This design was run with a modified .lib file in place of the original IHP SG13G2 PDK's. Gate delays, capacitances and power were changed (see the excerpt below), so these are not the results of the original IHP SG13G2. The PDK's .lef, .gds and wire RC files are unchanged.

**config.mk**
```make
export PLATFORM = ihp-sg13g2
export DESIGN_NAME = sync_fifo_mem
export DESIGN_NICKNAME = d
export VERILOG_FILES = /design/src/rtl/sync_fifo_pkg.sv /design/src/rtl/sync_fifo_mem_sdp_ram_core.sv /design/src/rtl/sync_fifo_mem.sv
export SDC_FILE = /design/constraint.sdc
export NUM_CORES = 1
export LEC_CHECK = 0
export ABC_AREA = 1
export BUFFER_PORTS_ARGS = -buffer_cell sg13g2_buf_4
export CAP_MARGIN = 20
export CORE_MARGIN = 30
export CORE_UTILIZATION = 39
export DETAILED_ROUTE_END_ITERATION = 10
export LIB_FILES = /design/modified/sg13g2_stdcell_typ_1p20V_25C.lib
export SLEW_MARGIN = 20
export SYNTH_ARGS = -nofsm -noshare
export SYNTH_HDL_FRONTEND = slang
export SYNTH_SLANG_ARGS = --single-unit
```
**constraint.sdc**
```tcl
create_clock -name clk -period 1.7 [get_ports clk]
set_input_delay 0.255 -clock clk [delete_from_list [all_inputs] [get_ports clk]]
set_output_delay 0.255 -clock clk [all_outputs]
set_load 0.01 [all_outputs]
```
**src/rtl/sync_fifo_pkg.sv**
```systemverilog
// Shared constants for the synchronous FIFO: default geometry and the
// helpers that size its pointers and occupancy counter.
package sync_fifo_pkg;

    localparam int DEFAULT_WIDTH = 8;
    localparam int DEFAULT_DEPTH = 16;

    // Pointer width: addresses exactly DEPTH entries (DEPTH is a power of two).
    function automatic int ptr_width(input int depth);
        return $clog2(depth);
    endfunction

    // Counter width: one extra bit so that count == DEPTH is representable.
    function automatic int cnt_width(input int depth);
        return $clog2(depth) + 1;
    endfunction

endpackage

```
**src/rtl/sync_fifo_mem_sdp_ram_core.sv**
```systemverilog
// sdp_ram_core: single-clock simple dual-port storage with one write port
// and one registered read port. The read register holds its value when no
// read is requested, so downstream sees the last word read.
module sdp_ram_core #(
    parameter int WIDTH = 8,
    parameter int DEPTH = 16,
    parameter int AW    = $clog2(DEPTH)
) (
    input  logic             clk,
    input  logic             rst_n,
    input  logic             i_wr_en,
    input  logic [AW-1:0]    i_wr_addr,
    input  logic [WIDTH-1:0] i_wr_data,
    input  logic             i_rd_en,
    input  logic [AW-1:0]    i_rd_addr,
    output logic [WIDTH-1:0] o_rd_data
);

    logic [WIDTH-1:0] r_mem [DEPTH];
    logic [WIDTH-1:0] r_rd_data;

    // Storage write port.
    // NOTE: the array has no reset on purpose; clearing it would turn a RAM
    // into a flop bank, and the pointers already make stale words unreachable.
    always_ff @(posedge clk) begin
        if (i_wr_en) begin
            r_mem[i_wr_addr] <= i_wr_data;
        end
    end

    // Registered read port; a same-address write in this cycle is not seen.
    always_ff @(posedge clk) begin
        if (!rst_n) begin
            r_rd_data <= '0;
        end else if (i_rd_en) begin
            r_rd_data <= r_mem[i_rd_addr];
        end
    end

    assign o_rd_data = r_rd_data;

endmodule

```
**src/rtl/sync_fifo_mem.sv**
```systemverilog
// sync_fifo_mem: single-clock FIFO. Pointers, occupancy, status flags and
// error flags live here; the words themselves live in sdp_ram_core.
// Optional feature: define SYNC_FIFO_ERR_EN to enable the sticky
// err_ovf/err_udf flags (otherwise they are tied low and clr_err is unused).
module sync_fifo_mem
    import sync_fifo_pkg::*;
#(
    parameter int WIDTH    = DEFAULT_WIDTH,
    parameter int DEPTH    = DEFAULT_DEPTH,
    parameter int AF_LEVEL = DEPTH - 2,
    parameter int AE_LEVEL = 2
) (
    input  logic                        clk,
    input  logic                        rst_n,
    input  logic                        wr_en,
    input  logic [WIDTH-1:0]            wr_data,
    input  logic                        rd_en,
    output logic [WIDTH-1:0]            rd_data,
    output logic                        rd_valid,
    output logic                        full,
    output logic                        empty,
    output logic                        almost_full,
    output logic                        almost_empty,
    output logic [cnt_width(DEPTH)-1:0] count,
    input  logic                        clr_err,
    output logic                        err_ovf,
    output logic                        err_udf
);

    localparam int PW = ptr_width(DEPTH);
    localparam int CW = cnt_width(DEPTH);
    localparam logic [CW-1:0] DEPTH_C = CW'(DEPTH);
    localparam logic [CW-1:0] AF_C    = CW'(AF_LEVEL);
    localparam logic [CW-1:0] AE_C    = CW'(AE_LEVEL);

    logic [PW-1:0] r_wr_ptr;
    logic [PW-1:0] r_rd_ptr;
    logic [CW-1:0] r_count;
    logic          r_full;
    logic          r_empty;
    logic          r_almost_full;
    logic          r_almost_empty;
    logic          r_rd_valid;

    logic          w_rd_accept;
    logic          w_wr_accept;
    logic [CW-1:0] w_count_nxt;

    // Requests are ignored while reset is asserted. A write into a full FIFO
    // is allowed only when a read frees a slot in the same cycle.
    assign w_rd_accept = rst_n && rd_en && !r_empty;
    assign w_wr_accept = rst_n && wr_en && (!r_full || w_rd_accept);

    // Next occupancy from the two accepts.
    // NOTE: every always_comb output gets a default first so no path can
    // leave it unassigned and infer a latch.
    always_comb begin
        w_count_nxt = r_count;
        case ({w_wr_accept, w_rd_accept})
            2'b10:   w_count_nxt = r_count + CW'(1);
            2'b01:   w_count_nxt = r_count - CW'(1);
            default: w_count_nxt = r_count;
        endcase
    end

    // Pointer, occupancy and flag registers; flags derive from the same
    // next-count value so they always agree with count.
    // NOTE: sequential state uses non-blocking assignments so every register
    // samples pre-edge values regardless of statement order.
    always_ff @(posedge clk) begin
        if (!rst_n) begin
            r_wr_ptr       <= '0;
            r_rd_ptr       <= '0;
            r_count        <= '0;
            r_full         <= 1'b0;
            r_empty        <= 1'b1;
            r_almost_full  <= (AF_LEVEL == 0);
            r_almost_empty <= 1'b1;
            r_rd_valid     <= 1'b0;
        end else begin
            if (w_wr_accept) begin
                r_wr_ptr <= r_wr_ptr + PW'(1);
            end
            if (w_rd_accept) begin
                r_rd_ptr <= r_rd_ptr + PW'(1);
            end
            r_count        <= w_count_nxt;
            r_full         <= (w_count_nxt == DEPTH_C);
            r_empty        <= (w_count_nxt == '0);
            r_almost_full  <= (w_count_nxt >= AF_C);
            r_almost_empty <= (w_count_nxt <= AE_C);
            r_rd_valid     <= w_rd_accept;
        end
    end

    sdp_ram_core #(
        .WIDTH (WIDTH),
        .DEPTH (DEPTH),
        .AW    (PW)
    ) u_ram (
        .clk       (clk),
        .rst_n     (rst_n),
        .i_wr_en   (w_wr_accept),
        .i_wr_addr (r_wr_ptr),
        .i_wr_data (wr_data),
        .i_rd_en   (w_rd_accept),
        .i_rd_addr (r_rd_ptr),
        .o_rd_data (rd_data)
    );

`ifdef SYNC_FIFO_ERR_EN
    logic w_ovf_evt;
    logic w_udf_evt;
    logic r_err_ovf;
    logic r_err_udf;

    assign w_ovf_evt = rst_n && wr_en && !w_wr_accept;
    assign w_udf_evt = rst_n && rd_en && r_empty;

    // Sticky error flags; a new event outranks a clear in the same cycle.
    always_ff @(posedge clk) begin
        if (!rst_n) begin
            r_err_ovf <= 1'b0;
            r_err_udf <= 1'b0;
        end else begin
            if (w_ovf_evt) begin
                r_err_ovf <= 1'b1;
            end else if (clr_err) begin
                r_err_ovf <= 1'b0;
            end
            if (w_udf_evt) begin
                r_err_udf <= 1'b1;
            end else if (clr_err) begin
                r_err_udf <= 1'b0;
            end
        end
    end

    assign err_ovf = r_err_ovf;
    assign err_udf = r_err_udf;
`else
    logic w_unused_clr;

    assign w_unused_clr = clr_err;
    assign err_ovf      = 1'b0;
    assign err_udf      = 1'b0;
`endif

    assign rd_valid     = r_rd_valid;
    assign full         = r_full;
    assign empty        = r_empty;
    assign almost_full  = r_almost_full;
    assign almost_empty = r_almost_empty;
    assign count        = r_count;

endmodule

```
**ihp-sg13g2_excerpts/config.mk**
```make
# From ihp-sg13g2/config.mk (excerpt)
# The design's config.mk overrides what is set with ?=.
export DONT_USE_CELLS += \
sg13g2_lgcp_1 \
sg13g2_sighold \
sg13g2_slgcp_1 \
sg13g2_dfrbp_2
export IO_PLACER_V ?= Metal2
export IO_PLACER_H ?= Metal3
export CORE_MARGIN ?= 17.5
export PLACE_DENSITY ?= 0.65
export MIN_ROUTING_LAYER    ?= Metal2
export MAX_ROUTING_LAYER    ?= Metal5
```
**ihp-sg13g2_excerpts/tech.lef**
```lef
# From ihp-sg13g2/lef/sg13g2_tech.lef (excerpt)
LAYER Metal1
  TYPE ROUTING ;
  DIRECTION HORIZONTAL ;
  PITCH 0.42 ;
  WIDTH 0.16 ;
END Metal1
LAYER Metal2
  TYPE ROUTING ;
  DIRECTION VERTICAL ;
  PITCH 0.48 ;
  WIDTH 0.20 ;
END Metal2
LAYER Metal3
  TYPE ROUTING ;
  DIRECTION HORIZONTAL ;
  PITCH 0.42 ;
  WIDTH 0.20 ;
END Metal3
LAYER Metal4
  TYPE ROUTING ;
  DIRECTION VERTICAL ;
  PITCH 0.48 ;
  WIDTH 0.20 ;
END Metal4
LAYER Metal5
  TYPE ROUTING ;
  DIRECTION HORIZONTAL ;
  PITCH 0.42 ;
  WIDTH 0.20 ;
END Metal5
# From ihp-sg13g2/lef/sg13g2_stdcell.lef (excerpt)
SITE CoreSite
  CLASS CORE ;
  SIZE 0.48 BY 3.78 ;
END CoreSite
```
**ihp-sg13g2_excerpts/setRC.tcl**
```tcl
# From ihp-sg13g2/setRC.tcl (excerpt)
# kohm/um and pF/um, for estimates until the routed wires are extracted.
set_layer_rc -layer Metal2 -resistance 2.53519E-03 -capacitance 1.69121E-04
set_layer_rc -layer Metal3 -resistance 1.54329E-03 -capacitance 1.82832E-04
set_layer_rc -layer Metal4 -resistance 6.31424E-04 -capacitance 1.66454E-04
set_layer_rc -layer Metal5 -resistance 6.84051E-04 -capacitance 8.57431E-05
set_wire_rc -signal -resistance 2.07259E-03 -capacitance 1.73072E-04
set_wire_rc -clock -resistance 2.48603E-03 -capacitance 1.44812E-04
```
**ihp-sg13g2_excerpts/modified/cells.lib**
```liberty
/* Modified .lib (not the original IHP SG13G2 values) */
/* Excerpt of the modified library that the flow read. It holds, for a selection of cell families,
   the type with the most instances after synthesis of the first run. It also covers part of the
   worst setup path after layout of the first run. Delay tables are given for some arcs of that
   path, cut to the rows and columns near its slews and loads. The other tables are samples, cut to
   their first index points. Everything else is left out. */
/* /design/modified/sg13g2_stdcell_typ_1p20V_25C.lib (modified) */
library (sg13g2_stdcell_typ_1p20V_25C) {
  delay_model : table_lookup;
  capacitive_load_unit (1,pf);
  leakage_power_unit : "1pW";
  time_unit : "1ns";
  voltage_unit : "1V";
  nom_voltage : 1.2;
  power_lut_template (POWER_7x7ds1) {
    variable_1 : input_transition_time;
    variable_2 : total_output_net_capacitance;
  }
  lu_table_template (TIMING_DELAY_7x7ds1) {
    variable_1 : input_net_transition;
    variable_2 : total_output_net_capacitance;
  }
  power_lut_template (passive_POWER_7x1ds1) {
    variable_1 : input_transition_time;
  }
  cell (sg13g2_a21oi_1) {
    area : 9.072;
    cell_leakage_power : 171.716;
    pin (Y) {
      direction : "output";
      function : "!((A1*A2)+B1)";
      max_capacitance : 0.3;
      internal_power () {
        related_pin : "B1";
        rise_power (POWER_7x7ds1) {
          index_1 ("0.0186, 0.0966, 0.174");
          index_2 ("0.001, 0.0234");
          values ( \
            "0.0025355, 0.00304138", \
            "0.00246829, 0.00276001", \
            "0.0026424, 0.00267346" \
          );
        }
      }
    }
    pin (A1) {
      direction : "input";
      capacitance : 0.0029235;
    }
    pin (A2) {
      direction : "input";
      capacitance : 0.00295801;
    }
    pin (B1) {
      direction : "input";
      capacitance : 0.00279194;
    }
  }
  cell (sg13g2_a21oi_2) {
    area : 14.5152;
    pin (Y) {
      direction : "output";
      function : "!((A1*A2)+B1)";
      max_capacitance : 0.6;
      timing () {
        related_pin : "A1";
        timing_sense : negative_unate;
        timing_type : combinational;
        cell_rise (TIMING_DELAY_7x7ds1) {
          index_1 ("0.0966, 0.174, 0.3294");
          index_2 ("0.001, 0.0468, 0.078");
          values ( \
            "0.0423977, 0.132863, 0.190156", \
            "0.0505509, 0.149953, 0.207967", \
            "0.059969, 0.179994, 0.24192" \
          );
        }
      }
    }
    pin (A1) {
      direction : "input";
      capacitance : 0.00563865;
    }
    pin (A2) {
      direction : "input";
      capacitance : 0.00589787;
    }
    pin (B1) {
      direction : "input";
      capacitance : 0.00547091;
    }
  }
  cell (sg13g2_and2_1) {
    area : 9.072;
    cell_leakage_power : 264.211;
    pin (X) {
      direction : "output";
      function : "(A*B)";
      max_capacitance : 0.3;
      timing () {
        related_pin : "A";
        timing_sense : positive_unate;
        timing_type : combinational;
        cell_rise (TIMING_DELAY_7x7ds1) {
          index_1 ("0.0186, 0.0966");
          index_2 ("0.001, 0.0234");
          values ( \
            "0.0682864, 0.139134", \
            "0.101442, 0.173292" \
          );
        }
      }
    }
    pin (A) {
      direction : "input";
      capacitance : 0.00322905;
    }
    pin (B) {
      direction : "input";
      capacitance : 0.00322087;
    }
  }
  cell (sg13g2_buf_1) {
    area : 7.2576;
    cell_leakage_power : 281.308;
    pin (X) {
      direction : "output";
      function : "A";
      max_capacitance : 0.3;
      timing () {
        related_pin : "A";
        timing_sense : positive_unate;
        timing_type : combinational;
        cell_rise (TIMING_DELAY_7x7ds1) {
          index_1 ("0.174, 0.3294");
          index_2 ("0.039, 0.0648");
          values ( \
            "0.171474, 0.229023", \
            "0.196949, 0.254238" \
          );
        }
      }
    }
    pin (A) {
      direction : "input";
      capacitance : 0.00337245;
    }
  }
  cell (sg13g2_dfrbpq_1) {
    area : 48.9888;
    cell_leakage_power : 1220.13;
    pin (Q) {
      direction : "output";
      function : "IQ";
      max_capacitance : 0.3;
      timing () {
        related_pin : "CLK";
        timing_sense : non_unate;
        timing_type : rising_edge;
        cell_fall (TIMING_DELAY_7x7ds1) {
          index_1 ("0.0186, 0.0966, 0.174");
          index_2 ("0.001, 0.0234");
          values ( \
            "0.117257, 0.15893", \
            "0.145839, 0.187608", \
            "0.165055, 0.206801" \
          );
        }
      }
    }
    pin (CLK) {
      direction : "input";
      capacitance : 0.00376676;
      internal_power () {
        rise_power (passive_POWER_7x1ds1) {
          index_1 ("0.0186, 0.0966, 0.174");
          values ( \
            "0.010384, 0.0100209, 0.0100457" \
          );
        }
      }
    }
    pin (D) {
      direction : "input";
      capacitance : 0.00193068;
    }
    pin (RESET_B) {
      direction : "input";
      capacitance : 0.00691786;
    }
    ff (IQ,IQN) {
      clear : "RESET_B'";
      clocked_on : "CLK";
      next_state : "D";
    }
  }
  cell (sg13g2_inv_1) {
    area : 5.4432;
    cell_leakage_power : 114.036;
    pin (Y) {
      direction : "output";
      function : "!(A)";
      max_capacitance : 0.3;
      timing () {
        related_pin : "A";
        timing_sense : negative_unate;
        timing_type : combinational;
        cell_rise (TIMING_DELAY_7x7ds1) {
          index_1 ("0.0186, 0.0966, 0.174");
          index_2 ("0.001, 0.0234");
          values ( \
            "0.0111049, 0.0458443", \
            "0.02151, 0.0687847", \
            "0.026708, 0.0869562" \
          );
        }
      }
    }
    pin (A) {
      direction : "input";
      capacitance : 0.00407178;
    }
  }
  cell (sg13g2_mux2_1) {
    area : 18.144;
    cell_leakage_power : 504.995;
    pin (X) {
      direction : "output";
      function : "(!S*A0)+(S*A1)";
      max_capacitance : 0.3;
      timing () {
        related_pin : "A0";
        timing_sense : positive_unate;
        timing_type : combinational;
        cell_rise (TIMING_DELAY_7x7ds1) {
          index_1 ("0.0186, 0.0966");
          index_2 ("0.001, 0.0234");
          values ( \
            "0.0567666, 0.107509", \
            "0.0822841, 0.133266" \
          );
        }
      }
    }
    pin (A0) {
      direction : "input";
      capacitance : 0.00389277;
    }
    pin (A1) {
      direction : "input";
      capacitance : 0.00403845;
    }
    pin (S) {
      direction : "input";
      capacitance : 0.00707043;
    }
  }
  cell (sg13g2_nand2_1) {
    area : 7.2576;
    cell_leakage_power : 133.243;
    pin (Y) {
      direction : "output";
      function : "!(A*B)";
      max_capacitance : 0.3;
    }
    pin (A) {
      direction : "input";
      capacitance : 0.00395372;
    }
    pin (B) {
      direction : "input";
      capacitance : 0.00408002;
    }
  }
  cell (sg13g2_nand3_1) {
    area : 9.072;
    pin (Y) {
      direction : "output";
      function : "!(A*B*C)";
      max_capacitance : 0.3;
      timing () {
        related_pin : "A";
        timing_sense : negative_unate;
        timing_type : combinational;
        cell_fall (TIMING_DELAY_7x7ds1) {
          index_1 ("0.0186, 0.0966");
          index_2 ("0.001, 0.0234");
          values ( \
            "0.0408545, 0.167626", \
            "0.0645612, 0.201885" \
          );
        }
      }
    }
    pin (A) {
      direction : "input";
      capacitance : 0.00394528;
    }
    pin (B) {
      direction : "input";
      capacitance : 0.004123;
    }
    pin (C) {
      direction : "input";
      capacitance : 0.00408146;
    }
  }
  cell (sg13g2_nor2_1) {
    area : 7.2576;
    cell_leakage_power : 232.186;
    pin (Y) {
      direction : "output";
      function : "!(A+B)";
      max_capacitance : 0.3;
      internal_power () {
        related_pin : "B";
        rise_power (POWER_7x7ds1) {
          index_1 ("0.0186, 0.0966, 0.174");
          index_2 ("0.001, 0.0234, 0.039");
          values ( \
            "0.00171762, 0.00203889, 0.00204082", \
            "0.00165348, 0.00184412, 0.00187143", \
            "0.00177197, 0.00182711, 0.00184175" \
          );
        }
      }
    }
    pin (A) {
      direction : "input";
      capacitance : 0.00395288;
    }
    pin (B) {
      direction : "input";
      capacitance : 0.00379478;
    }
  }
  cell (sg13g2_nor2_2) {
    area : 10.8864;
    pin (Y) {
      direction : "output";
      function : "!(A+B)";
      max_capacitance : 0.3;
      timing () {
        related_pin : "B";
        timing_sense : negative_unate;
        timing_type : combinational;
        cell_rise (TIMING_DELAY_7x7ds1) {
          index_1 ("0.0186, 0.0966");
          index_2 ("0.001, 0.0234, 0.039, 0.0648, 0.108");
          values ( \
            "0.0282654, 0.0903787, 0.131927, 0.199983, 0.313571", \
            "0.0469423, 0.12125, 0.163732, 0.232264, 0.346175" \
          );
        }
      }
    }
    pin (A) {
      direction : "input";
      capacitance : 0.00754432;
    }
    pin (B) {
      direction : "input";
      capacitance : 0.00728562;
    }
  }
  cell (sg13g2_o21ai_1) {
    area : 9.072;
    cell_leakage_power : 295.071;
    pin (Y) {
      direction : "output";
      function : "!((A1+A2)*B1)";
      max_capacitance : 0.3;
      timing () {
        related_pin : "A1";
        timing_sense : negative_unate;
        timing_type : combinational;
        cell_rise (TIMING_DELAY_7x7ds1) {
          index_1 ("0.0186, 0.0966");
          index_2 ("0.001, 0.0234");
          values ( \
            "0.0501311, 0.16772", \
            "0.0715112, 0.192024" \
          );
        }
      }
    }
    pin (A1) {
      direction : "input";
      capacitance : 0.00451788;
    }
    pin (A2) {
      direction : "input";
      capacitance : 0.0044764;
    }
    pin (B1) {
      direction : "input";
      capacitance : 0.0043009;
    }
  }
  cell (sg13g2_or3_1) {
    area : 12.7008;
    cell_leakage_power : 302.369;
    pin (X) {
      direction : "output";
      function : "(A+B+C)";
      max_capacitance : 0.3;
      timing () {
        related_pin : "A";
        timing_sense : positive_unate;
        timing_type : combinational;
        cell_rise (TIMING_DELAY_7x7ds1) {
          index_1 ("0.0186, 0.0966");
          index_2 ("0.001, 0.0234, 0.039");
          values ( \
            "0.0438984, 0.089894, 0.119617", \
            "0.0717006, 0.117964, 0.14766" \
          );
        }
      }
    }
    pin (A) {
      direction : "input";
      capacitance : 0.00360598;
    }
    pin (B) {
      direction : "input";
      capacitance : 0.00351341;
    }
    pin (C) {
      direction : "input";
      capacitance : 0.00334028;
    }
  }
  cell (sg13g2_tiehi) {
    area : 7.2576;
    cell_leakage_power : 146.907;
    pin (L_HI) {
      direction : "output";
      function : "1";
    }
  }
  cell (sg13g2_xnor2_1) {
    area : 14.5152;
    cell_leakage_power : 549.243;
    pin (Y) {
      direction : "output";
      function : "!(A^B)";
      max_capacitance : 0.3;
      timing () {
        related_pin : "A";
        timing_sense : non_unate;
        timing_type : combinational;
        cell_rise (TIMING_DELAY_7x7ds1) {
          index_1 ("0.0186, 0.0966, 0.174");
          index_2 ("0.001, 0.0234, 0.039");
          values ( \
            "0.0299179, 0.102528, 0.151991", \
            "0.0450658, 0.120221, 0.169883", \
            "0.054476, 0.135502, 0.185594" \
          );
        }
      }
    }
    pin (A) {
      direction : "input";
      capacitance : 0.00736454;
    }
    pin (B) {
      direction : "input";
      capacitance : 0.00666569;
    }
  }
}
```
The following results are with the modified .lib, not the original.
### Yosys cells after proc, flatten, opt, wreduce, memory -nomap -nowiden

Memories as Yosys holds them, arrays and structs flattened. A register that Yosys moved wholly into a read port is not among the register bits.
Cells that the tools add are included.
Widths: inputs -> output; s select.

| word-level totals | value |
|---|---|
| word-level logic and storage cells | 30 |
| flip-flop bits (word level) | 18 |
| input bits | 13 |
| output and inout port bits | 20 |
| bits in writable memories | 128 |
| memories | 1 |

Memory list:

| memory | depth | bits a word | rd ports | clocked after memory_dff | write ports | RTL line | text |
|---|---|---|---|---|---|---|---|
| u_ram.r_mem | 16 | 8 | 1 | 1 | 1 | sync_fifo_mem_sdp_ram_core.sv:19 | `logic [WIDTH-1:0] r_mem [DEPTH];` |

| cells by class | value |
|---|---|
| order comparisons | 2 |
| add/subtract/negate cells | 4 |
| equality and inequality tests | 3 |
| reduce and logical (&&, ||, !) cells | 9 |
| mux-type cells | 3 |

Operators by type and width:

| cell | count |
|---|---|
| $pmux 5 s2 | 1 |
| $add 4x1->4 const B | 2 |
| $add 5x1->5 const B | 1 |
| $eq 5x5->1 const B | 1 |
| $ge 5x4->1 const B | 1 |
| $le 5x2->1 const B | 1 |
| $logic_not 5->1 | 1 |
| $sub 5x1->5 const B | 1 |
| $logic_and 1x1->1 | 4 |
| $logic_not 1->1 | 3 |
| $eq 2x1->1 const B | 1 |
| $eq 2x2->1 const B | 1 |
| $mux 1 | 2 |
| $logic_or 1x1->1 | 1 |

### Depth between registers and ports, before layout

Gate-level depths: netlist of the first run.

| depth | value |
|---|---|
| depth in word-level cells | 7 |
| depth in mapped cells | 13 |
| mapped depth without buffers | 12 |

### Hierarchy

A second synthesis of the first run with hierarchy kept.

| unflattened totals | value |
|---|---|
| cell total of the unflattened synthesis | 886 |
| area total of the unflattened synthesis | 14,181.0 sq um |

By module, submodules not included:

| module | sequential area each (sq um) | instances | area each (sq um) | cells an instance |
|---|---|---|---|---|
| sdp_ram_core | 6,662.5 | 1 | 12,519.0 | 776 |
| sync_fifo_mem | 881.8 | 1 | 1,662.0 | 110 |

### Worst setup path after synthesis of the first run

No wires, ideal clock.

| path | value |
|---|---|
| kind | in2reg |
| start point | input rd_en |
| end point | memory u_ram.r_mem[15][6] |
| setup time | 0.088 ns |
| cell stages on the path | 12 |
| data arrival time | 1.013 ns |
| path buffers | 2 |
| path slack | 0.599 ns |
| data required time | 1.612 ns |
| path through | nand3_1 -> buf_4 -> a21oi_2 -> inv_4 -> nor2_2 -> inv_1 -> nor2_2 -> inv_2 -> nor2_2 -> buf_8 -> nor2_2 -> a21oi_2 |

| on the way | value |
|---|---|
| longest elaborated chain between the ends | 6 |

Ends and longest elaborated chain:

| item | RTL line | text |
|---|---|---|
| from (decl) | sync_fifo_mem.sv:17 | `input logic rd_en,` |
| $logic_and 1x1->1 (2 in a row) | sync_fifo_mem.sv:51 | `assign w_rd_accept = rst_n && rd_en && !r_empty;` |
| $logic_or 1x1->1 | sync_fifo_mem.sv:52 | `assign w_wr_accept = rst_n && wr_en && (!r_full \|\| w_rd_accept);` |
| $logic_and 1x1->1 | sync_fifo_mem.sv:52 |  |
| $mux 1 | sync_fifo_mem_sdp_ram_core.sv:26 | `if (i_wr_en) begin` |
| $mux 1 (implied by the code) | sync_fifo_mem_sdp_ram_core.sv:27 | `r_mem[i_wr_addr] <= i_wr_data;` |
| to (decl) | sync_fifo_mem_sdp_ram_core.sv:19 |  |

Every way passes these cells.

### Final worst setup path of the first run

| path | value |
|---|---|
| start point | register r_empty, in the netlist empty |
| end point | memory u_ram.r_mem[15][1] |

| on the way | value |
|---|---|
| longest elaborated chain between the ends | 6 |

Ends and longest elaborated chain:

| item | RTL line | text |
|---|---|---|
| from (decl) | sync_fifo_mem.sv:40 | `logic r_empty;` |
| from (signal assigned) | sync_fifo_mem.sv:89 | `r_empty <= (w_count_nxt == '0);` |
| $logic_not 1->1 | sync_fifo_mem.sv:51 |  |
| $logic_and 1x1->1 | sync_fifo_mem.sv:51 |  |
| $logic_or 1x1->1 | sync_fifo_mem.sv:52 |  |
| $logic_and 1x1->1 | sync_fifo_mem.sv:52 |  |
| $mux 1 | sync_fifo_mem_sdp_ram_core.sv:26 |  |
| $mux 1 (implied by the code) | sync_fifo_mem_sdp_ram_core.sv:27 |  |

Every way passes these cells.

### Cells and area after synthesis of the first run, for the excerpt's cell types

Instances and area:

| library cell | count | area of all instances (sq um) |
|---|---|---|
| a21oi_1 | 189 | 1,714.6 |
| nor2_1 | 157 | 1,139.4 |
| dfrbpq_1 | 154 | 7,544.3 |
| nand2_1 | 45 | 326.6 |
| inv_1 | 41 | 223.2 |
| nand3_1 | 37 | 335.7 |
| buf_1 | 28 | 203.2 |
| xnor2_1 | 9 | 130.6 |
| and2_1 | 8 | 72.6 |
| o21ai_1 | 8 | 72.6 |
| nor2_2 | 7 | 76.2 |
| a21oi_2 | 3 | 43.5 |
| mux2_1 | 1 | 18.1 |
| or3_1 | 1 | 12.7 |
| tiehi | 1 | 7.3 |
| other types (14) | 136 | 1,470.8 |
| all cells | 825 | 13,391.4 |

### Worst setup path after layout of the first run, arc by arc

Loads are pin plus wire capacitance. Wire resistance can move a delay away from a plain table lookup.

| launch | value |
|---|---|
| kind | reg2reg |
| clock arrival at the launching flip-flop | 0.3454 ns |

Arc by arc:

| library cell | arc | edge in and out | input wire delay (ns) | input transition (ns) | load capacitance (pF) | cell delay (ns) | arrival at the output (ns) |
|---|---|---|---|---|---|---|---|
| dfrbpq_1 | CLK -> Q | rise -> fall | 0.0000 | 0.0225 | 0.0233 | 0.1601 | 0.5055 |
| inv_1 | A -> Y | fall -> rise | 0.0002 | 0.0589 | 0.0057 | 0.0252 | 0.5309 |
| nand3_1 | A -> Y | rise -> fall | 0.0000 | 0.0204 | 0.0119 | 0.1030 | 0.6339 |
| a21oi_2 | A1 -> Y | fall -> rise | 0.0001 | 0.1096 | 0.0433 | 0.1281 | 0.7622 |
| inv_4 | A -> Y | rise -> fall | 0.0010 | 0.1270 | 0.0424 | 0.0415 | 0.8047 |
| nor2_2 | B -> Y | fall -> rise | 0.0006 | 0.0317 | 0.0170 | 0.0771 | 0.8824 |
| inv_1 | A -> Y | rise -> fall | 0.0002 | 0.0948 | 0.0075 | 0.0334 | 0.9160 |
| nor2_2 | B -> Y | fall -> rise | 0.0000 | 0.0228 | 0.0197 | 0.0816 | 0.9976 |
| inv_2 | A -> Y | rise -> fall | 0.0002 | 0.0880 | 0.0159 | 0.0314 | 1.0292 |
| nor2_2 | B -> Y | fall -> rise | 0.0001 | 0.0223 | 0.0517 | 0.1660 | 1.1953 |
| buf_1 | A -> X | rise -> rise | 0.0020 | 0.2043 | 0.0499 | 0.2000 | 1.3972 |
| nor2_1 | B -> Y | rise -> fall | 0.0008 | 0.1667 | 0.0043 | 0.0616 | 1.4597 |
| a21oi_1 | B1 -> Y | fall -> rise | 0.0000 | 0.0420 | 0.0049 | 0.0479 | 1.5076 |

| end of the path | value |
|---|---|
| data arrival time | 1.5077 ns |
| data required time | 1.9527 ns |
| path slack | 0.4450 ns |

The following results are with the modified .lib, not the original.
==> report_table.html, run 1 <==
<table>
<tr><th>Metric</th><th>Value</th></tr>
<tr><th colspan="2">Placement</th></tr>
<tr><td>Placement Cell Area</td><td>14900 µm²</td></tr>
<tr><td>Setup Slack @ Placement</td><td>0.288 ns</td></tr>
<tr><td>Placed Instances</td><td>1027</td></tr>
<tr><td>Gpl congestion</td><td>0.490</td></tr>
<tr><td>HPWL after detailed placement</td><td>19200 µm</td></tr>
<tr><td>Buffers added on ports</td><td>29</td></tr>
<tr><th colspan="2">Timing</th></tr>
<tr><td>Final number of max-transition violations</td><td>0</td></tr>
<tr><td>Smallest setup slack after layout</td><td>0.445 ns</td></tr>
<tr><td>Largest clock skew in the final design</td><td>0.0105 ns</td></tr>
<tr><td>Max frequency</td><td>0.797 GHz</td></tr>
<tr><td>Setup TNS</td><td>0 ns</td></tr>
<tr><td>Final period demand of the worst path</td><td>1.25 ns</td></tr>
<tr><td>Max-fanout violation count</td><td>1</td></tr>
<tr><td>Relative slew slack</td><td>0.833</td></tr>
<tr><td>Transition time of the tightest slew-check pin</td><td>0.418 ns</td></tr>
<tr><td>Setup repair after global routing missed its margin</td><td>false</td></tr>
<tr><td>Fraction of the cycle the final worst path needs</td><td>0.738</td></tr>
<tr><td>Final setup fails</td><td>0</td></tr>
<tr><td>Final-report hold violation count</td><td>0</td></tr>
<tr><th colspan="2">Global routing</th></tr>
<tr><td>Global-route wire length before repair</td><td>40600 µm</td></tr>
<tr><td>Antenna violations before repair</td><td>0</td></tr>
<tr><td>Maximum number of pins on one net before global-route repair</td><td>17</td></tr>
<tr><td>Global route total overflow</td><td>0</td></tr>
<tr><td>Vias in the first global route</td><td>6235</td></tr>
<tr><td>GRT Resource Usage Total</td><td>0.0574</td></tr>
<tr><th colspan="2">Pwr</th></tr>
<tr><td>Leakage power summed over all cells</td><td>2.86 µW</td></tr>
<tr><td>IR Drop Worst-Case VDD</td><td>0.0131 V</td></tr>
<tr><td>Power density over the cells</td><td>651 nW/µm²</td></tr>
<tr><th colspan="2">Clock network</th></tr>
<tr><td>Clock Path Buffers</td><td>3</td></tr>
<tr><td>Clock sink count</td><td>154</td></tr>
<tr><td>Clk pin slew, worst setup/hold paths</td><td>0.02 ns</td></tr>
<tr><td>Post-CTS setup buffers</td><td>0</td></tr>
<tr><td>TritonCTS clock tree</td><td>built</td></tr>
<tr><td>Clock insertion delay at the later pin of the skew report</td><td>0.35 ns</td></tr>
<tr><td>Post-cts hold buffer count</td><td>0</td></tr>
<tr><td>Number of H-tree levels</td><td>5</td></tr>
<tr><td>Cell chosen for the clock root</td><td>buf_8</td></tr>
<tr><td>Resize count post-CTS</td><td>0</td></tr>
<tr><td>Number of buffers added by the clock tree synthesis step</td><td>49</td></tr>
<tr><th colspan="2">Synth</th></tr>
<tr><td>Yosys warnings</td><td>1</td></tr>
<tr><td>Combined area of all synthesized cells</td><td>13400 µm²</td></tr>
<tr><td>Distinct cell type count after synthesis</td><td>29</td></tr>
<tr><td>Mean cell area of the mapped netlist</td><td>16.2 µm²</td></tr>
<tr><td>Gate Count Post-Synth</td><td>825</td></tr>
<tr><td>Yosys reg bits</td><td>154</td></tr>
<tr><td>Most used DFF post-synth</td><td>dfrbpq_1</td></tr>
<tr><td>Sequential fraction of the synthesis area</td><td>0.563</td></tr>
<tr><th colspan="2">Floorplan</th></tr>
<tr><td>Die boundary width</td><td>245 µm</td></tr>
<tr><td>I/O pins</td><td>33</td></tr>
<tr><td>Overall die area</td><td>60200 µm²</td></tr>
<tr><td>Height of the die</td><td>245 µm</td></tr>
<tr><td>Effective utilization at floorplan</td><td>0.399</td></tr>
<tr><td>Core footprint</td><td>33500 µm²</td></tr>
<tr><td>Tap cell instance count</td><td>0</td></tr>
<tr><td>Number of rows created at floorplan</td><td>48</td></tr>
<tr><th colspan="2">Hold path</th></tr>
<tr><td>Min-Delay Endpoint</td><td>empty</td></tr>
<tr><td>Hold Startpoint</td><td>rst_n</td></tr>
<tr><td>Number of cells on the worst hold path</td><td>2</td></tr>
<tr><td>Type of the tightest min-delay check</td><td>in2reg</td></tr>
<tr><th colspan="2">Finish</th></tr>
<tr><td>Design area</td><td>16400 µm²</td></tr>
<tr><td>Ant diodes</td><td>0</td></tr>
<tr><td>Layout overhead on the synthesized area</td><td>22.8%</td></tr>
<tr><td>Non-filler instance count after layout</td><td>1082</td></tr>
<tr><td>Leading cell type in the layout, fill and taps excluded</td><td>a21oi_1</td></tr>
<tr><td>NumNets Final</td><td>1091</td></tr>
<tr><td>Fraction of final layout cells with drive strength greater than 1</td><td>0.0933</td></tr>
<tr><td>Most frequent cells in the layout</td><td>a21oi_1 (189), nor2_1 (157), dfrbpq_1 (154), tiehi (154), buf_1 (80)</td></tr>
<tr><th colspan="2">Critical path</th></tr>
<tr><td>Required time reported for the critical path endpoint</td><td>1.95 ns</td></tr>
<tr><td>Worst R2R Start</td><td>empty</td></tr>
<tr><td>Slowest-stage cell, CP</td><td>buf_1</td></tr>
<tr><td>Critical path startpoint category</td><td>flop</td></tr>
<tr><td>Maximum fanout count along the critical path</td><td>8</td></tr>
<tr><td>Arrival time worst endpoint</td><td>1.51 ns</td></tr>
<tr><td>Setup slack on the worst flop-to-flop path</td><td>0.45 ns</td></tr>
<tr><td>List of cells traversed by the critical path</td><td>inv_1, nand3_1, a21oi_2, inv_4, nor2_2, inv_1, nor2_2, inv_2, nor2_2, buf_1, nor2_1, a21oi_1</td></tr>
<tr><td>Worst setup path category</td><td>reg2reg</td></tr>
<tr><td>Dominant delay contributor by cell family on the critical path</td><td>simple AND/OR/NAND/NOR gates</td></tr>
<tr><td>Worst Setup End Kind</td><td>flop</td></tr>
<tr><td>Register-to-Register Path Depth</td><td>12</td></tr>
<tr><td>Endpoint of the lowest-slack register-to-register path</td><td>u_ram.r_mem[15][1]</td></tr>
<tr><td>Launch point of the worst path</td><td>empty</td></tr>
<tr><td>Largest stage delay on the critical path</td><td>0.20 ns</td></tr>
<tr><td>Library cell appearing most often on the critical path</td><td>nor2_2</td></tr>
<tr><td>Number of buffer and inverter stages on the critical path</td><td>5</td></tr>
<tr><th colspan="2">Route</th></tr>
<tr><td>Vias post-DR</td><td>6012</td></tr>
<tr><td>Wire length per cell after detailed routing</td><td>23.7 µm</td></tr>
<tr><td>Detailed-route vias per instance</td><td>5.56</td></tr>
<tr><td>Remaining number of nets flagged by the antenna check after routing</td><td>0</td></tr>
<tr><td>Final wirelength</td><td>25600 µm</td></tr>
<tr><td>Violation count after the first detailed-routing iteration</td><td>258</td></tr>
<tr><td>DRC</td><td>0</td></tr>
<tr><td>Count of TritonRoute iterations in the first routing pass</td><td>4</td></tr>
<tr><th colspan="2">Outcome</th></tr>
<tr><td>Failing checks</td><td>fanout limit</td></tr>
<tr><td>Status</td><td>finished with violations</td></tr>
<tr><th colspan="2">Job</th></tr>
<tr><td>Max-cap violations</td><td>0</td></tr>
</table>
-- metrics by stage --
stage	utilization	hold WS, ns	total power (µW)
2_1_floorplan	-	0.217	5540
3_3_place_gp	0.444	0.215	5780
3_5_place_dp	0.444	0.216	5800
4_1_cts	0.490	0.00356	10800
5_1_grt	0.490	0.00700	11000
6_report	0.490	0.0372	10700
-- cells in the mapped netlist, drive strengths merged, types with 8 or more instances --
master | n | area, µm²
a21oi | 192 | 1760
nor2 | 164 | 1220
dfrbpq | 154 | 7540
buf | 64 | 684
nand2 | 45 | 327
inv | 44 | 249
nand2b | 38 | 345
nand3 | 37 | 336
a22oi | 18 | 195
nor3 | 16 | 152
nor2b | 14 | 127
xnor2 | 9 | 131
a221oi | 8 | 116
and2 | 8 | 72.6
o21ai | 8 | 72.6
-- power breakdown --
part	switching [µW]	internal [µW]
clock	1610	3330
sequential	123	4960
combinational	414	276
-- routing by layer --
layer	global-route usage	part of all wire	vias up	wire, µm
Metal1	-	-	3222	-
Metal2	0.133	0.50	2689	12800
Metal3	0.0995	0.48	101	12200
Metal4	0.000497	0.023	0	594
Metal5	0	0	-	0
-- sequential cells by signal (all words and copies together) (netlist names), 4 cells and up --
register         flops
u_ram.r_mem        128
u_ram.o_rd_data      8
count                5
r_rd_ptr             4
r_wr_ptr             4
-- final cells by class --
type / count / area, µm²
multi-input combinational: 561 / 4900
fill: 2010 / 17100
inverter: 44 / 249
tie: 156 / 1130
timing repair buffer: 112 / 1060
clock buffer: 55 / 1560
sequential: 154 / 7540
-- worst max-delay path by stage --
stage,to,depth (start not counted)
finish,u_ram.r_mem[15][1],12
global route,u_ram.r_mem[14][6],9
CTS,u_ram.r_mem[14][5],9
detailed placement,u_ram.r_mem[14][5],9
global placement,u_ram.r_mem[14][5],9
floorplan,u_ram.r_mem[15][6],12
-- cell families after synthesis --
group	share of synthesized area
simple gates	0.195
other cells	0.00108
buf+inv	0.0696
mux	0.00135
xor+xnor	0.00976
flops	0.563
compound gates	0.160
Note: power is estimated with default switching activity, not from simulation.
==> run 2, diff against run 1 <==
--- a/config.mk
+++ b/config.mk
@@ -5,7 +5,7 @@
 export SDC_FILE = /design/constraint.sdc
 export NUM_CORES = 1
 export LEC_CHECK = 0
-export ABC_AREA = 1
+export ABC_AREA = 0
 export BUFFER_PORTS_ARGS = -buffer_cell sg13g2_buf_4
 export CAP_MARGIN = 20
 export CORE_MARGIN = 30
==> constraint.sdc (replaced) <==
create_clock -name clk -period 1.3 [get_ports clk]
set_input_delay 0.195 -clock clk [delete_from_list [all_inputs] [get_ports clk]]
set_output_delay 0.195 -clock clk [all_outputs]
set_load 0.01 [all_outputs]
The following results are with the modified .lib, not the original.
==> report_table.html, run 2 <==
<table>
<tr><th>Metric</th><th>Value</th></tr>
<tr><th colspan="2">Timing</th></tr>
<tr><td>Final number of max-transition violations</td><td>0</td></tr>
<tr><td>Smallest setup slack after layout</td><td>0.119 ns</td></tr>
<tr><td>Largest clock skew in the final design</td><td>0.00659 ns</td></tr>
<tr><td>Relative slew slack</td><td>0.869</td></tr>
<tr><td>Fraction of the cycle the final worst path needs</td><td>0.909</td></tr>
<tr><td>Final setup fails</td><td>0</td></tr>
<tr><td>Worst hold slack across all endpoints</td><td>0.0325 ns</td></tr>
<tr><td>Transition time of the tightest slew-check pin</td><td>0.328 ns</td></tr>
<tr><td>Final period demand of the worst path</td><td>1.18 ns</td></tr>
<tr><td>Setup TNS</td><td>0 ns</td></tr>
<tr><td>Final-report hold violation count</td><td>0</td></tr>
<tr><td>Max-fanout violation count</td><td>1</td></tr>
<tr><td>Setup repair after global routing missed its margin</td><td>false</td></tr>
<tr><td>Max frequency</td><td>0.846 GHz</td></tr>
<tr><th colspan="2">Finish</th></tr>
<tr><td>Utilization after layout</td><td>0.499</td></tr>
<tr><td>Largest register by flop count</td><td>u_ram.r_mem</td></tr>
<tr><td>Design area</td><td>16700 µm²</td></tr>
<tr><td>Number of filler instances in the final layout</td><td>1850</td></tr>
<tr><td>Ant diodes</td><td>0</td></tr>
<tr><td>Layout overhead on the synthesized area</td><td>25.0%</td></tr>
<tr><td>Area taken by multi-input logic gates</td><td>5250 µm²</td></tr>
<tr><td>Most frequent cells in the layout</td><td>dfrbpq_1 (154), tiehi (154), mux2_1 (129), buf_1 (43), buf_8 (37)</td></tr>
<tr><td>Flip-flop count of the largest register, all copies and words added</td><td>128</td></tr>
<tr><td>NumNets Final</td><td>821</td></tr>
<tr><td>Sequential cell area</td><td>7540 µm²</td></tr>
<tr><td>Fraction of final layout cells with drive strength greater than 1</td><td>0.138</td></tr>
<tr><th colspan="2">Clock network</th></tr>
<tr><td>Cell chosen for the clock root</td><td>buf_8</td></tr>
<tr><td>Post-cts hold buffer count</td><td>6</td></tr>
<tr><td>Resize count post-CTS</td><td>0</td></tr>
<tr><td>Number of buffers added by the clock tree synthesis step</td><td>49</td></tr>
<tr><td>Post-CTS setup buffers</td><td>0</td></tr>
<tr><td>Clock Path Buffers</td><td>3</td></tr>
<tr><td>Number of H-tree levels</td><td>5</td></tr>
<tr><td>Clk pin slew, worst setup/hold paths</td><td>0.02 ns</td></tr>
<tr><td>TritonCTS clock tree</td><td>built</td></tr>
<tr><td>Clock sink count</td><td>154</td></tr>
<tr><td>Clock insertion delay at the later pin of the skew report</td><td>0.34 ns</td></tr>
<tr><th colspan="2">Global routing</th></tr>
<tr><td>Antenna violations before repair</td><td>0</td></tr>
<tr><td>Vias in the first global route</td><td>5216</td></tr>
<tr><td>Global-route wire length before repair</td><td>38300 µm</td></tr>
<tr><td>Global route total overflow</td><td>0</td></tr>
<tr><td>Maximum number of pins on one net before global-route repair</td><td>17</td></tr>
<tr><td>GRT Resource Usage Total</td><td>0.0552</td></tr>
<tr><th colspan="2">Route</th></tr>
<tr><td>Remaining number of nets flagged by the antenna check after routing</td><td>0</td></tr>
<tr><td>Wire length per cell after detailed routing</td><td>30.1 µm</td></tr>
<tr><td>Vias post-DR</td><td>4778</td></tr>
<tr><td>Violation count after the first detailed-routing iteration</td><td>229</td></tr>
<tr><td>Detailed-route vias per instance</td><td>5.88</td></tr>
<tr><td>Final wirelength</td><td>24400 µm</td></tr>
<tr><td>Count of TritonRoute iterations in the first routing pass</td><td>4</td></tr>
<tr><td>DRC</td><td>0</td></tr>
<tr><th colspan="2">Pwr</th></tr>
<tr><td>Power density over the cells</td><td>863 nW/µm²</td></tr>
<tr><td>Internal power contribution</td><td>11500 µW</td></tr>
<tr><td>Leakage power summed over all cells</td><td>2.89 µW</td></tr>
<tr><td>Sequential Power Share</td><td>0.471</td></tr>
<tr><td>Total net switching power</td><td>2870 µW</td></tr>
<tr><td>Logic gate share of total power</td><td>0.081</td></tr>
<tr><td>Clock network fraction of total power</td><td>0.448</td></tr>
<tr><td>Share of total power consumed by net switching</td><td>0.199</td></tr>
<tr><td>IR Drop Worst-Case VDD</td><td>0.0167 V</td></tr>
<tr><th colspan="2">Critical path</th></tr>
<tr><td>Register-to-Register Path Depth</td><td>6</td></tr>
<tr><td>Number of buffer and inverter stages on the critical path</td><td>1</td></tr>
<tr><td>Arrival time worst endpoint</td><td>1.43 ns</td></tr>
<tr><td>List of cells traversed by the critical path</td><td>nand2b_1, a21oi_2, nand3_1, nor3_1, buf_4, mux2_1</td></tr>
<tr><td>Endpoint of the lowest-slack register-to-register path</td><td>u_ram.r_mem[6][0]</td></tr>
<tr><td>Dominant delay contributor by cell family on the critical path</td><td>simple AND/OR/NAND/NOR gates</td></tr>
<tr><td>Worst Setup End Kind</td><td>flop</td></tr>
<tr><td>Largest stage delay on the critical path</td><td>0.23 ns</td></tr>
<tr><td>Slowest-stage cell, CP</td><td>nor3_1</td></tr>
<tr><td>Setup slack on the worst flop-to-flop path</td><td>0.12 ns</td></tr>
<tr><td>Worst setup path category</td><td>reg2reg</td></tr>
<tr><td>Required time reported for the critical path endpoint</td><td>1.55 ns</td></tr>
<tr><td>Maximum fanout count along the critical path</td><td>7</td></tr>
<tr><td>Worst R2R Start</td><td>empty</td></tr>
<tr><td>Critical path startpoint category</td><td>flop</td></tr>
<tr><th colspan="2">Floorplan</th></tr>
<tr><td>Core footprint</td><td>33400 µm²</td></tr>
<tr><td>Tap cell instance count</td><td>0</td></tr>
<tr><td>Overall die area</td><td>60000 µm²</td></tr>
<tr><td>I/O pins</td><td>33</td></tr>
<tr><td>Number of rows created at floorplan</td><td>48</td></tr>
<tr><td>Effective utilization at floorplan</td><td>0.399</td></tr>
<tr><td>Height of the die</td><td>245 µm</td></tr>
<tr><td>Die boundary width</td><td>245 µm</td></tr>
<tr><th colspan="2">Hold path</th></tr>
<tr><td>Min-Delay Endpoint</td><td>u_ram.r_mem[11][2]</td></tr>
<tr><td>Type of the tightest min-delay check</td><td>in2reg</td></tr>
<tr><td>Number of cells on the worst hold path</td><td>2</td></tr>
<tr><td>Hold Startpoint</td><td>wr_data[2]</td></tr>
<tr><th colspan="2">Placement</th></tr>
<tr><td>Gpl congestion</td><td>0.493</td></tr>
<tr><td>Buffers added on ports</td><td>29</td></tr>
<tr><td>Setup Slack @ Placement</td><td>0.0351 ns</td></tr>
<tr><td>Placement Cell Area</td><td>15000 µm²</td></tr>
<tr><td>HPWL after detailed placement</td><td>18200 µm</td></tr>
<tr><th colspan="2">Synth</th></tr>
<tr><td>Yosys reg bits</td><td>154</td></tr>
<tr><td>Area share of the largest cell type after synthesis</td><td>0.566</td></tr>
<tr><td>Distinct cell type count after synthesis</td><td>32</td></tr>
<tr><td>Gate Count Post-Synth</td><td>556</td></tr>
<tr><td>Most used DFF post-synth</td><td>dfrbpq_1</td></tr>
<tr><td>Cell taking the most area after synthesis</td><td>dfrbpq_1</td></tr>
<tr><td>Top cell types by occurrence after synthesis</td><td>dfrbpq_1 (154), mux2_1 (129), buf_1 (32), mux4_1 (32), nand2_1 (27)</td></tr>
<tr><td>Sequential fraction of the synthesis area</td><td>0.566</td></tr>
<tr><td>Combined area of all synthesized cells</td><td>13300 µm²</td></tr>
<tr><td>Mean cell area of the mapped netlist</td><td>24.0 µm²</td></tr>
<tr><td>Area contributors post-synth</td><td>dfrbpq_1 (57%), mux2_1 (18%), mux4_1 (9.1%), buf_1 (1.7%), nand3_1 (1.6%)</td></tr>
<tr><td>Yosys warnings</td><td>1</td></tr>
<tr><td>Most repeated cell in the gate-level netlist after synthesis</td><td>dfrbpq_1</td></tr>
<tr><th colspan="2">Outcome</th></tr>
<tr><td>Status</td><td>finished with violations</td></tr>
<tr><td>Failing checks</td><td>fanout limit</td></tr>
<tr><th colspan="2">Job</th></tr>
<tr><td>Max-cap violations</td><td>0</td></tr>
</table>
## run 2: kinds of logic (layout without fill, tap and decap cells)
family / Yosys count / after routing / share of synthesized area
compound gates: 41 / 41 / 0.0332
xor+xnor: 12 / 12 / 0.0131
buf+inv: 63 / 165 / 0.0397
flops: 154 / 154 / 0.566
mux: 161 / 161 / 0.267
other cells: 2 / 156 / 0.00109
simple gates: 123 / 123 / 0.0801
## run 2: worst max path at each step
stage	from	endpoint	slack, ns	cells past startpoint
after floorplan	rd_en	u_ram.r_mem[4][0]	0.18	8
after global placement	rd_en	u_ram.r_mem[6][7]	0.06	7
after detailed placement	rd_en	u_ram.r_mem[6][7]	0.04	7
after CTS	empty	u_ram.r_mem[6][7]	0.09	6
after global routing	empty	u_ram.r_mem[6][0]	0.04	6
final	empty	u_ram.r_mem[6][0]	0.12	6
## run 2: metrics by stage
step | instances | power [µW]
2_1_floorplan | 710 | 7600
6_report | 812 | 14400
5_1_grt | 812 | 14800
3_3_place_gp | 751 | 7930
4_1_cts | 812 | 14500
3_5_place_dp | 751 | 7970
## run 2: power groups by stage
stage	clock [µW]	combinational (µW)	sequential [µW]
finish	6450	1170	6770
global route	6740	1270	6800
CTS	6500	1170	6780
detailed placement	0	1150	6820
global placement	0	1130	6790
floorplan	0	845	6750
## run 2: per-layer routing
| metal | GRT usage | wire length (µm) | vias up |
|---|---|---|---|
| Metal2 | 0.136 | 13300 | 2192 |
| Metal3 | 0.0899 | 10700 | 79 |
| Metal4 | 0 | 353 | 0 |
| Metal5 | 0 | 0 | - |
| Metal1 | - | - | 2507 |
## run 2: layout make-up
type,count,area share
inverter,7,0.00229
tie,156,0.0679
timing repair buffer,103,0.0692
clock buffer,55,0.0935
multi-input combinational,337,0.315
sequential,154,0.452
==> run 3, diff against run 2 <==
--- a/config.mk
+++ b/config.mk
@@ -8,6 +8,7 @@
 export ABC_AREA = 0
 export BUFFER_PORTS_ARGS = -buffer_cell sg13g2_buf_4
 export CAP_MARGIN = 20
+export CORE_ASPECT_RATIO = 1.2
 export CORE_MARGIN = 30
 export CORE_UTILIZATION = 39
 export DETAILED_ROUTE_END_ITERATION = 10
The following results are with the modified .lib, not the original.
==> report_table.html, run 3 (same netlist as run 2, synthesis figures left out) <==
<table>
<tr><th>Metric</th><th>Value</th></tr>
<tr><th colspan="2">Critical path</th></tr>
<tr><td>List of cells traversed by the critical path</td><td>nand2b_1, a21oi_2, nand4_1, buf_1, buf_1, nand2b_1, buf_1, mux2_1</td></tr>
<tr><td>Worst Setup End Kind</td><td>flop</td></tr>
<tr><td>Maximum fanout count along the critical path</td><td>7</td></tr>
<tr><td>Required time reported for the critical path endpoint</td><td>1.55 ns</td></tr>
<tr><td>Critical path startpoint category</td><td>flop</td></tr>
<tr><td>Slowest-stage cell, CP</td><td>dfrbpq_1</td></tr>
<tr><td>Arrival time worst endpoint</td><td>1.44 ns</td></tr>
<tr><td>Library cell appearing most often on the critical path</td><td>buf_1</td></tr>
<tr><td>Worst setup path category</td><td>reg2reg</td></tr>
<tr><td>Largest stage delay on the critical path</td><td>0.15 ns</td></tr>
<tr><th colspan="2">Route</th></tr>
<tr><td>DRC</td><td>0</td></tr>
<tr><td>Wire length per cell after detailed routing</td><td>28.8 µm</td></tr>
<tr><td>Final wirelength</td><td>23600 µm</td></tr>
<tr><td>Count of TritonRoute iterations in the first routing pass</td><td>4</td></tr>
<tr><td>Violation count after the first detailed-routing iteration</td><td>217</td></tr>
<tr><td>Remaining number of nets flagged by the antenna check after routing</td><td>0</td></tr>
<tr><td>Vias post-DR</td><td>4768</td></tr>
<tr><td>Detailed-route vias per instance</td><td>5.83</td></tr>
<tr><th colspan="2">Timing</th></tr>
<tr><td>Setup repair after global routing missed its margin</td><td>false</td></tr>
<tr><td>Worst hold slack across all endpoints</td><td>0.0274 ns</td></tr>
<tr><td>Largest clock skew in the final design</td><td>0.00489 ns</td></tr>
<tr><td>Relative slew slack</td><td>0.861</td></tr>
<tr><td>Transition time of the tightest slew-check pin</td><td>0.349 ns</td></tr>
<tr><td>Max-fanout violation count</td><td>1</td></tr>
<tr><td>Final number of max-transition violations</td><td>0</td></tr>
<tr><td>Max frequency</td><td>0.839 GHz</td></tr>
<tr><td>Final setup fails</td><td>0</td></tr>
<tr><td>Smallest setup slack after layout</td><td>0.109 ns</td></tr>
<tr><td>Final-report hold violation count</td><td>0</td></tr>
<tr><td>Fraction of the cycle the final worst path needs</td><td>0.916</td></tr>
<tr><td>Final period demand of the worst path</td><td>1.19 ns</td></tr>
<tr><th colspan="2">Floorplan</th></tr>
<tr><td>Die boundary width</td><td>229 µm</td></tr>
<tr><td>Tap cell instance count</td><td>0</td></tr>
<tr><td>Core footprint</td><td>33800 µm²</td></tr>
<tr><td>Effective utilization at floorplan</td><td>0.395</td></tr>
<tr><td>I/O pins</td><td>33</td></tr>
<tr><td>Number of rows created at floorplan</td><td>53</td></tr>
<tr><td>Overall die area</td><td>60100 µm²</td></tr>
<tr><td>Height of the die</td><td>263 µm</td></tr>
<tr><th colspan="2">Hold path</th></tr>
<tr><td>Type of the tightest min-delay check</td><td>in2reg</td></tr>
<tr><th colspan="2">Finish</th></tr>
<tr><td>Layout overhead on the synthesized area</td><td>25.0%</td></tr>
<tr><td>Flip-flop count of the largest register, all copies and words added</td><td>128</td></tr>
<tr><td>Largest register by flop count</td><td>u_ram.r_mem</td></tr>
<tr><td>Design area</td><td>16700 µm²</td></tr>
<tr><td>Ant diodes</td><td>0</td></tr>
<tr><td>NumNets Final</td><td>827</td></tr>
<tr><td>Number of filler instances in the final layout</td><td>1831</td></tr>
<tr><td>Most frequent cells in the layout</td><td>dfrbpq_1 (154), tiehi (154), mux2_1 (129), buf_1 (56), buf_8 (36)</td></tr>
<tr><td>Fraction of final layout cells with drive strength greater than 1</td><td>0.130</td></tr>
<tr><td>Non-filler instance count after layout</td><td>818</td></tr>
<tr><th colspan="2">Pwr</th></tr>
<tr><td>Internal power contribution</td><td>11500 µW</td></tr>
<tr><td>Total net switching power</td><td>2830 µW</td></tr>
<tr><td>Share of total power consumed by net switching</td><td>0.197</td></tr>
<tr><td>Clock network fraction of total power</td><td>0.449</td></tr>
<tr><td>Logic gate share of total power</td><td>0.079</td></tr>
<tr><td>IR Drop Worst-Case VDD</td><td>0.0106 V</td></tr>
<tr><td>Sequential Power Share</td><td>0.473</td></tr>
<tr><td>Power density over the cells</td><td>861 nW/µm²</td></tr>
<tr><td>Leakage power summed over all cells</td><td>2.96 µW</td></tr>
<tr><th colspan="2">Placement</th></tr>
<tr><td>Placed Instances</td><td>755</td></tr>
<tr><td>Gpl congestion</td><td>0.482</td></tr>
<tr><td>HPWL after detailed placement</td><td>17700 µm</td></tr>
<tr><td>Setup Slack @ Placement</td><td>-0.0394 ns</td></tr>
<tr><td>Placement Cell Area</td><td>15000 µm²</td></tr>
<tr><td>Buffers added on ports</td><td>29</td></tr>
<tr><th colspan="2">Global routing</th></tr>
<tr><td>Maximum number of pins on one net before global-route repair</td><td>17</td></tr>
<tr><td>GRT Resource Usage Total</td><td>0.0545</td></tr>
<tr><td>Global-route wire length before repair</td><td>36700 µm</td></tr>
<tr><td>Global route total overflow</td><td>0</td></tr>
<tr><td>Antenna violations before repair</td><td>0</td></tr>
<tr><td>Vias in the first global route</td><td>5108</td></tr>
<tr><th colspan="2">Clock network</th></tr>
<tr><td>Cell chosen for the clock root</td><td>buf_8</td></tr>
<tr><td>Clk pin slew, worst setup/hold paths</td><td>0.02 ns</td></tr>
<tr><td>TritonCTS clock tree</td><td>built</td></tr>
<tr><td>Clock Path Buffers</td><td>3</td></tr>
<tr><td>Number of buffers added by the clock tree synthesis step</td><td>49</td></tr>
<tr><td>Number of H-tree levels</td><td>5</td></tr>
<tr><td>Clock sink count</td><td>154</td></tr>
<tr><td>Clock insertion delay at the later pin of the skew report</td><td>0.34 ns</td></tr>
<tr><th colspan="2">Outcome</th></tr>
<tr><td>Failing checks</td><td>fanout limit</td></tr>
<tr><td>Status</td><td>finished with violations</td></tr>
<tr><th colspan="2">Job</th></tr>
<tr><td>Max-cap violations</td><td>0</td></tr>
</table>
-- run 3: cell count changes in the layout (fill, tap and decap cells not counted) --
| cell | before | now |
|---|---|---|
| nor2_2 | 1 | 2 |
| buf_8 | 37 | 36 |
| buf_4 | 36 | 32 |
| buf_2 | 20 | 18 |
| nor2_1 | 15 | 14 |
| buf_1 | 43 | 56 |
-- run 3: critical path, delay by kind of cell, from the launching register on --
family,cells,cell delay (ns)
compound gates,1,0.14
buf+inv,3,0.30
flops,1,0.15
mux,1,0.12
simple gates,3,0.38
-- run 3: path summary, 6_finish.rpt --
check                           from                  to  slack (ns)  cells past startpoint
setup / recovery               empty  u_ram.r_mem[13][7]        0.11                      8
hold / removal            wr_data[4]   u_ram.r_mem[8][4]        0.03                      2
setup reg to reg               empty  u_ram.r_mem[13][7]        0.11                      8
hold reg to reg   u_ram.o_rd_data[1]  u_ram.o_rd_data[1]        0.24                      2
-- run 3: metal layers --
| metal | part of all wire | wire length, µm | track usage | up-vias |
|---|---|---|---|---|
| Metal5 | 0 | 0 | 0 | - |
| Metal4 | 0.026 | 614 | 0.00101 | 0 |
| Metal3 | 0.41 | 9690 | 0.0817 | 86 |
| Metal2 | 0.56 | 13300 | 0.141 | 2164 |
| Metal1 | - | - | - | 2518 |
-- run 3: cell type report --
cell class              instances  area, µm²  share of cell area
multi-input cells             337       5250               0.315
tie cells                     156       1130              0.0679
flip-flops and latches        154       7540               0.453
repair buffers                109       1150              0.0689
clock buffers                  55       1560              0.0935
inverters                       7       38.1             0.00229
-- run 3: what timing repair did --
action                     in CTS  in global routing
hold buffers                    5                  1
hold endpoints to repair       12                  1
gates resized for setup         0                  2
setup endpoints to repair       0                 47
setup buffers                   0                  2
-- run 3: metrics by stage --
step           total power (µW)  utilization  TNS [ns]
3_5_place_dp               7940        0.444    -0.364
2_1_floorplan              7600            -         0
4_1_cts                   14400        0.493         0
5_1_grt                   14800        0.494         0
3_3_place_gp               7900        0.444    -0.152
6_report                  14300        0.494         0
-- run 3: power groups by stage --
stage / clock [µW] / combinational [µW] / sequential, µW
after global routing: 6730 / 1220 / 6820
after detailed placement: 0 / 1110 / 6830
final: 6440 / 1130 / 6790
after floorplan: 0 / 845 / 6750
after global placement: 0 / 1090 / 6810
after CTS: 6500 / 1130 / 6790
